==> src/rtl/hex_display_pkg.sv <==
// Shared types, register map and reset constants for the six-digit hex display controller.
package hex_display_pkg;

    typedef enum logic [1:0] {
        MODE_STATIC = 2'd0,
        MODE_BLINK  = 2'd1,
        MODE_SCROLL = 2'd2,
        MODE_RSVD   = 2'd3
    } mode_e;

    typedef struct packed {
        mode_e mode;
        logic  enable;
    } ctrl_t;

    localparam logic [1:0] ADDR_DATA   = 2'd0;
    localparam logic [1:0] ADDR_CTRL   = 2'd1;
    localparam logic [1:0] ADDR_MSG    = 2'd2;
    localparam logic [1:0] ADDR_STATUS = 2'd3;

    localparam logic [5:0]  SEG_BLANK_ALL  = 6'h3F;
    localparam logic [5:0]  SEG_BLANK_NONE = 6'h00;
    localparam logic [23:0] DATA_RST       = 24'h000000;
    localparam logic [31:0] MSG_RST        = 32'h0000_0000;
    localparam ctrl_t       CTRL_RST       = '{mode: MODE_STATIC, enable: 1'b0};

    // The reserved mode code is displayed exactly like static.
    function automatic mode_e eff_mode(input mode_e m);
        return (m == MODE_RSVD) ? MODE_STATIC : m;
    endfunction

    function automatic logic [31:0] rot_nibble_left(input logic [31:0] v);
        return {v[27:0], v[31:28]};
    endfunction

endpackage

==> src/rtl/hex_display_ctrl_tick_prescaler.sv <==
// Free-running display-tick prescaler: one-cycle tick every TICK_DIV clocks, restartable via clr.
module tick_prescaler #(
    parameter int TICK_DIV = 5_000_000
) (
    input  logic clk,
    input  logic rst_n,
    input  logic clr,
    output logic tick
);

    localparam int                 CNT_W   = $clog2(TICK_DIV);
    localparam logic [CNT_W-1:0]   CNT_MAX = CNT_W'(TICK_DIV - 1);

    logic [CNT_W-1:0] cnt_reg;
    logic [CNT_W-1:0] cnt_next;

    always_comb begin
        cnt_next = cnt_reg + CNT_W'(1);
        if (clr || (cnt_reg == CNT_MAX)) begin
            cnt_next = '0;
        end
    end

    always_ff @(posedge clk or negedge rst_n) begin
        if (!rst_n) begin
            cnt_reg <= '0;
        end else begin
            cnt_reg <= cnt_next;
        end
    end

    // A restart request also swallows a wrap landing in the same cycle.
    assign tick = (cnt_reg == CNT_MAX) && !clr;

endmodule

==> src/rtl/hex_display_ctrl.sv <==
// Avalon-MM controlled six-digit hex display with static, blink and scroll modes.
module hex_display_ctrl
    import hex_display_pkg::*;
#(
    parameter int TICK_DIV = 5_000_000
) (
    input  logic        clk_clk,
    input  logic        reset_reset_n,
    input  logic [1:0]  avs_address,
    input  logic        avs_write,
    input  logic [31:0] avs_writedata,
    input  logic        avs_read,
    output logic [31:0] avs_readdata,
    output logic [23:0] seg_data,
    output logic [5:0]  seg_blank
);

    ctrl_t       ctrl_reg;
    logic [23:0] data_reg;
    logic [31:0] msg_reg;
    logic [31:0] rot_reg;
    logic [2:0]  pos_reg;
    logic        phase_reg;
    logic [31:0] readdata_reg;
    logic [31:0] readdata_next;
    logic [23:0] seg_data_reg;
    logic [23:0] seg_data_next;
    logic [5:0]  seg_blank_reg;
    logic [5:0]  seg_blank_next;

    logic  wr_data;
    logic  wr_ctrl;
    logic  wr_msg;
    logic  any_wr;
    logic  tick_raw;
    logic  tick_eff;
    mode_e mode_sel;
    mode_e wr_mode;
    logic  digit_dark;
    logic [23:0] src_data;

    assign wr_data  = avs_write && (avs_address == ADDR_DATA);
    assign wr_ctrl  = avs_write && (avs_address == ADDR_CTRL);
    assign wr_msg   = avs_write && (avs_address == ADDR_MSG);
    assign any_wr   = wr_data || wr_ctrl || wr_msg;
    assign wr_mode  = mode_e'(avs_writedata[2:1]);
    assign mode_sel = eff_mode(ctrl_reg.mode);

    tick_prescaler #(
        .TICK_DIV (TICK_DIV)
    ) u_prescaler (
        .clk   (clk_clk),
        .rst_n (reset_reset_n),
        .clr   (wr_ctrl),
        .tick  (tick_raw)
    );

    // Any register write in the tick cycle takes priority; that tick is lost.
    assign tick_eff = tick_raw && !any_wr;

    always_ff @(posedge clk_clk or negedge reset_reset_n) begin
        if (!reset_reset_n) begin
            data_reg <= DATA_RST;
            ctrl_reg <= CTRL_RST;
            msg_reg  <= MSG_RST;
        end else begin
            if (wr_data) begin
                data_reg <= avs_writedata[23:0];
            end
            if (wr_ctrl) begin
                ctrl_reg <= '{mode: wr_mode, enable: avs_writedata[0]};
            end
            if (wr_msg) begin
                msg_reg <= avs_writedata;
            end
        end
    end

    always_ff @(posedge clk_clk or negedge reset_reset_n) begin
        if (!reset_reset_n) begin
            rot_reg   <= MSG_RST;
            pos_reg   <= 3'd0;
            phase_reg <= 1'b0;
        end else begin
            if (wr_msg) begin
                rot_reg <= avs_writedata;
                pos_reg <= 3'd0;
            end else if (wr_ctrl && (eff_mode(wr_mode) == MODE_SCROLL)) begin
                rot_reg <= msg_reg;
                pos_reg <= 3'd0;
            end else if (tick_eff && (mode_sel == MODE_SCROLL)) begin
                rot_reg <= rot_nibble_left(rot_reg);
                pos_reg <= pos_reg + 3'd1;
            end

            if (wr_ctrl && (wr_mode == MODE_BLINK)) begin
                phase_reg <= 1'b0;
            end else if (tick_eff && (mode_sel == MODE_BLINK)) begin
                phase_reg <= !phase_reg;
            end
        end
    end

    // Data keeps following the mode source even while the display is disabled.
    assign src_data   = (mode_sel == MODE_SCROLL) ? rot_reg[31:8] : data_reg;
    assign digit_dark = !ctrl_reg.enable || ((mode_sel == MODE_BLINK) && phase_reg);

    generate
        for (genvar gi = 0; gi < 6; gi++) begin : g_digit
            assign seg_data_next[gi*4 +: 4] = src_data[gi*4 +: 4];
            assign seg_blank_next[gi]       = digit_dark;
        end
    endgenerate

    always_ff @(posedge clk_clk or negedge reset_reset_n) begin
        if (!reset_reset_n) begin
            seg_data_reg  <= DATA_RST;
            seg_blank_reg <= SEG_BLANK_ALL;
        end else begin
            seg_data_reg  <= seg_data_next;
            seg_blank_reg <= seg_blank_next;
        end
    end

    always_comb begin
        readdata_next = 32'h0;
        unique case (avs_address)
            ADDR_DATA:   readdata_next = {8'h00, data_reg};
            ADDR_CTRL:   readdata_next = {29'h0, ctrl_reg};
            ADDR_MSG:    readdata_next = msg_reg;
            ADDR_STATUS: readdata_next = {28'h0, pos_reg, phase_reg};
            default:     readdata_next = 32'h0;
        endcase
    end

    // Captured from pre-edge state, so a same-cycle write is not visible yet.
    always_ff @(posedge clk_clk or negedge reset_reset_n) begin
        if (!reset_reset_n) begin
            readdata_reg <= 32'h0;
        end else if (avs_read) begin
            readdata_reg <= readdata_next;
        end
    end

    assign avs_readdata = readdata_reg;
    assign seg_data     = seg_data_reg;
    assign seg_blank    = seg_blank_reg;

endmodule

==> config.mk <==
export PLATFORM = ihp-sg13g2
export DESIGN_NAME = hex_display_ctrl
export DESIGN_NICKNAME = d
export VERILOG_FILES = /design/src/rtl/hex_display_pkg.sv /design/src/rtl/hex_display_ctrl_tick_prescaler.sv /design/src/rtl/hex_display_ctrl.sv
export SDC_FILE = /design/constraint.sdc
export NUM_CORES = 1
export LEC_CHECK = 0
export BUFFER_PORTS_ARGS = -buffer_cell sg13g2_buf_2
export CAP_MARGIN = 5
export CORE_ASPECT_RATIO = 0.8
export CORE_MARGIN = 22
export CORE_UTILIZATION = 31
export CTS_BUF_LIST = sg13g2_buf_4
export CTS_CLUSTER_DIAMETER = 80
export DETAILED_ROUTE_END_ITERATION = 12
export PLACE_DENSITY = 0.59
export SLEW_MARGIN = 20
export SYNTH_ARGS = -nofsm -noshare
export SYNTH_HDL_FRONTEND = slang
export SYNTH_SLANG_ARGS = --single-unit
==> constraint.sdc <==
create_clock -name clk_clk -period 2.1 [get_ports clk_clk]
set_input_delay 0.42 -clock clk_clk [delete_from_list [all_inputs] [get_ports clk_clk]]
set_output_delay 0.42 -clock clk_clk [all_outputs]
set_load 0.1 [all_outputs]
Word level (Yosys, flattened, before mapping)
Cells that the tools add are included.
- word-level logic and storage cells: 57
- output and inout port bits: 62
- input bits: 38
- bits in registers: 175
- eq/ne operators: 10
- add/sub/neg operators: 2
- reduce and logical (&&, ||, !) cells: 21
- multiplexer cells: 13
- operators with widths (cell ; count):
    32-bit one-hot mux with 4 select lines ; 1
    32-bit 2-to-1 mux ; 3
    24-bit 2-to-1 mux ; 1
    23-bit by 1-bit adder with 23-bit output, second input constant ; 1
    23-bit equality test, second input constant ; 1
    23-bit 2-to-1 mux ; 1
    2-bit equality test, second input constant ; 6
    1-bit logical AND ; 10
    3-bit 2-to-1 mux ; 3
    2-bit by 1-bit equality test with 1-bit output, second input constant ; 3
    1-bit zero test ; 4
    1-bit logical OR ; 4
    2-bit 2-to-1 mux ; 2
    3-bit by 1-bit adder with 3-bit output, second input constant ; 1
    3-bit nonzero test ; 1
    2-bit zero test ; 1
    1-bit 2-to-1 mux ; 2
    2-bit nonzero test ; 1

Logic depth before layout (Yosys ltp)
- depth after elaboration: 10
- gate-level depth with buffers: 10

Cells and area by module
From an unflattened synthesis, not the netlist that was laid out.
- cells, all modules: 799
- area total of the unflattened synthesis: 15223.4 µm²
- modules (own cells, without submodules) (module ; instances ; sequential area each (µm²) ; area each (µm²) ; cells an instance):
    hex_display_ctrl ; 1 ; 7446.3 ; 12815.7 ; 667
    tick_prescaler ; 1 ; 1126.7 ; 2407.7 ; 132

Least setup slack after synthesis
No wires, ideal clock.
- path kind: input port to flip-flop
- from: in avs_address[0]
- to: reg rot_reg[10]
- data required time: 1.978 ns
- setup time: 0.122 ns
- stages on the path: 9
- arrival: 1.544 ns
- slack: 0.434 ns
- buffers on the path: 4
- path through: buf_2 -> nand3b_1 -> buf_1 -> nor3_1 -> buf_2 -> buf_2 -> mux2_1 -> mux2_1 -> mux2_1
- longest elaborated chain between the ends: 8
- elaborated cells on any way between the ends: 17
- classes of those cells: eq/ne (2); mux (2); reduce/logical (13)
- RTL lines (what ; RTL line ; text):
    from (decl) ; hex_display_ctrl.sv:9 ; input logic [1:0] avs_address,
    2-bit by 1-bit equality test with 1-bit output / 2-bit zero test (equally long branches) ; hex_display_ctrl.sv:43, hex_display_ctrl.sv:42 ;
    1-bit logical AND (on tied branches) ; hex_display_ctrl.sv:43, hex_display_ctrl.sv:42 ;
    1-bit logical OR (2 in series) ; hex_display_ctrl.sv:45 ; assign any_wr = wr_data || wr_ctrl || wr_msg;
    1-bit zero test ; hex_display_ctrl.sv:59 ; assign tick_eff = tick_raw && !any_wr;
    1-bit logical AND ; hex_display_ctrl.sv:59 ;
    1-bit logical AND ; hex_display_ctrl.sv:91 ; end else if (tick_eff && (mode_sel == MODE_SCROLL)) begin
    3-bit nonzero test (no line) ; -- ;
    to (signal assigned) ; hex_display_ctrl.sv:86 ; rot_reg <= avs_writedata;
    to (signal assigned) ; hex_display_ctrl.sv:89 ; rot_reg <= msg_reg;
    to (signal assigned) ; hex_display_ctrl.sv:92 ; rot_reg <= rot_nibble_left(rot_reg);
    to (decl) ; hex_display_ctrl.sv:21 ; logic [31:0] rot_reg;
Several ways; a longest one is shown, not always the timed one.
A chain may end at the register's enable or synchronous reset.

Final worst setup path
- from: reg u_prescaler.cnt_reg[10]
- to: reg rot_reg[31]
- longest elaborated chain between the ends: 5
- RTL lines (what ; RTL line ; text):
    from (decl) ; hex_display_ctrl_tick_prescaler.sv:14 ; logic [CNT_W-1:0] cnt_reg;
    from (signal assigned) ; hex_display_ctrl_tick_prescaler.sv:28 ; cnt_reg <= cnt_next;
    23-bit equality test ; hex_display_ctrl_tick_prescaler.sv:33 ; assign tick = (cnt_reg == CNT_MAX) && !clr;
    1-bit logical AND ; hex_display_ctrl_tick_prescaler.sv:33 ;
    1-bit logical AND ; hex_display_ctrl.sv:59 ;
    1-bit logical AND ; hex_display_ctrl.sv:91 ;
    3-bit nonzero test (no line) ; -- ;
No other way between the ends.

==> results by group <==
Synth
  – Simple-gate share of the synthesized area: under 10%
  – Compound-Gate Fraction of Synth Area: 3.72%
  – Synth area leaders: dfrbpq_1 58%, mux2_1 22%, o21ai_1 2.2%
  – Synth area leader: dfrbpq_1
  – Mux contribution to synthesized area: around 23%
  – Synth Instances: 647
  – Yosys top cell area share: between 50% and 60%
  – Share of the yosys chip area belonging to registers: between 50 and 60%
  – Syn_nets: ~690
  – Largest family of logic cells by synthesized area: multiplexers
  – Mean Syn Cell Area: between 20 and 25 um^2
  – Register bit count reported by yosys: ~180
  – Primary FF master, synth: dfrbpq_1
  – Post-Syn Area: roughly 15000 um^2
  – Yosys warning count: 1
  – Post-synthesis xor/xnor area fraction: 2.17%
  – Netlist cell types: 29

Place
  – RePlAce Congestion: 0.511
  – Port bufs: approximately 100
  – Cells after DPL: approximately 780
  – DP Wirelength: about 23 mm
  – Dpl ws: between 0.2 and 0.3 ns

Detailed routing
  – Post-route ant nets: 0
  – Number of vias per cell: 6.16
  – DR iter-0 viols: roughly 170
  – Residual DRC count: 0
  – Drt wl/cell: approximately 35 um
  – Via count: 5177
  – DR pass1 iterations: 4
  – WL final: roughly 30 mm

STA
  – Max-fanout violation count: 1
  – Final worst-path cycle share: 85.1%
  – Fmax: 0.559 GHz
  – RSZ-0062 raised after global routing: no
  – Setup TNS: 0 ns
  – Slack of the critical path: 0.312 ns
  – Setup Skew: about 0.016 ns
  – Final hold viol count: 0
  – Tightest Pin Transition: around 0.54 ns
  – Setup violations, final: 0
  – Slew Limit Fails: 0
  – Fin Hold WS: roughly 0.22 ns
  – Fin crit period: roughly 1.8 ns
  – Relative slew slack: between 70% and 80%

Floorplanning
  – Die Y: between 200 and 250 um
  – Die ar.: between 60000 and 70000 um^2
  – Initial core utilization: between 30% and 40%
  – Tap cells: 0
  – Die width: between 200 and 300 um
  – FP Rows: 51
  – Total core area: roughly 47000 um^2
  – I/O pins: 100

Critical path
  – CP Launch Type: flop
  – CP Class: reg -> reg
  – Critical Path Slowest Stage Cell: o21ai_1
  – Required time worst endpoint: approximately 2.4 ns
  – Buf/Inv on CP: 1
  – Crit-path max cell delay: 0.35 ns
  – Crit-path max FO: 8
  – Top cell family by delay on the critical path: simple AND/OR/NAND/NOR gates
  – Kind of end point of the critical path: flop
  – Worst path cell trace: or4_1, nor4_2, nand4_1, o21ai_1, buf_1, mux2_2
  – CP arrival: between 2 and 2.5 ns

Clocking
  – Clock-pin slew on the worst setup and hold paths: approximately 0.05 ns
  – Root buffer cell: buf_4
  – Post-CTS Setup Inserts: 0
  – Num CTS Buffers: 49
  – CTS tree: done
  – Htree depth: 5
  – Clk sinks: roughly 180
  – Clock latency on the worst-skew pair: ~0.4 ns
  – Post-cts sizing count: 0
  – Max clock buf depth: 3
  – Cts hold-fix bufs: 0

GRT
  – Number of global-route vias before repair: around 5800
  – First-pass GRT wire length: roughly 44 mm
  – Pin count of the biggest net entering global routing: 17
  – Initial antenna violation count: 0
  – GRT Util Overall: 5.77%
  – Grt ovf: 0

Flow run
  – Max Cap Viol: 0

Power
  – Reg power frac: about 60%
  – PwrDens: just under 600 nW/um^2
  – Switch Pwr: around 2500 uW
  – Pint: 7230 uW
  – Comb pwr share: 22.1%
  – Static leakage power: 1.98 uW
  – VDD IR max: roughly 7.2 mV
  – Part of the power in the clock network: roughly 18%
  – Sw Ratio: 25.8%

Finish
  – Final net count: a little under 900
  – Area growth from synthesis to layout: 12.2%
  – N_diodes: 0
  – Non-filler instance count after layout: 840
  – Fraction of layout cells with a size suffix above 1: 20.0%
  – Fill cells: ~3000

Worst hold path
  – HP Class: in -> reg

Outcome
  – Status: finished with violations
  – Failing checks: fanout limit
path summary, 6_finish.rpt:
path,cells past startpoint,from,to,slack (ns)
worst min-delay path,2,avs_writedata[28],msg_reg[28],0.22
min in group asynchronous,2,reset_reset_n,data_reg[7],0.44
worst max-delay path,6,u_prescaler.cnt_reg[10],rot_reg[31],0.31
max in group asynchronous,4,reset_reset_n,u_prescaler.cnt_reg[16],1.17
worst max register to register,6,u_prescaler.cnt_reg[10],rot_reg[31],0.31
worst min register to register,2,avs_readdata[19],avs_readdata[19],0.29
cell type report:
type	instances	area (um^2)	area share (%)
Multi-Input combinational cell	409	5560	33.6
Sequential cell	175	8570	51.8
Clock buffer	49	711	4.30
Inverter	13	70.8	0.428
Timing Repair Buffer	179	1540	9.32
Clock inverter	15	81.6	0.494
power by group through the flow:
stage	Combinational, uW	Clock, uW	Sequential, uW
after floorplan	998	0	6520
after global placement	2170	0	5960
after detailed placement	2170	0	5960
after CTS	2180	1750	5910
after global routing	2290	1900	5970
final	2150	1720	5890
kinds of logic after synthesis:
family	count (synthesis)
multiplexers	184
flip-flops	175
AND/OR/NAND/NOR	143
buffers and inverters	63
AO/OA/AOI/OAI	60
XOR/XNOR	22
cells in the mapped netlist, types with 4 or more instances:
library cell	n
xor2_1	18
buf_1	37
nor2_1	28
nor3_1	7
nand2_1	16
dfrbpq_1	175
and2_1	8
buf_2	7
nand2b_1	24
inv_1	13
nand4_1	9
nand3_1	18
xnor2_1	4
a21oi_1	23
mux2_1	179
nor2b_1	22
o21ai_1	36
stage by stage:
stage | util, % | power (uW) | cell area (um^2)
2_1_floorplan | - | 7520 | 14700
3_3_place_gp | 33.6 | 8130 | 15800
3_5_place_dp | 33.6 | 8130 | 15800
4_1_cts | 35.3 | 9840 | 16500
5_1_grt | 35.3 | 10200 | 16500
6_report | 35.3 | 9760 | 16500
cell usage in the layout, fill, tap and decap left out, types with 2 or more instances in the layout:
master    instances
mux2_1          179
mux2_2            2
nand2b_1         24
nor2b_1          22
inv_1            28
and2_1            8
nand2_1          16
xnor2_1           4
nor4_2            2
o21ai_1          36
nor2_1           28
buf_1            67
or3_2             2
nor3_1            7
a21oi_1          23
mux4_1            3
nand3_1          18
nand4_1           9
buf_4            51
dfrbpq_1        175
buf_2           108
nand3b_1          3
xor2_1           18
buf_8             2
layer usage:
layer,wire (um),part of all wire [%],track usage (%)
Metal3,15700,53,11.2
Metal5,0,0,0
Metal4,180,0.60,0
Metal2,13800,47,11.9
No activity file was read; power rests on OpenSTA's default activity.
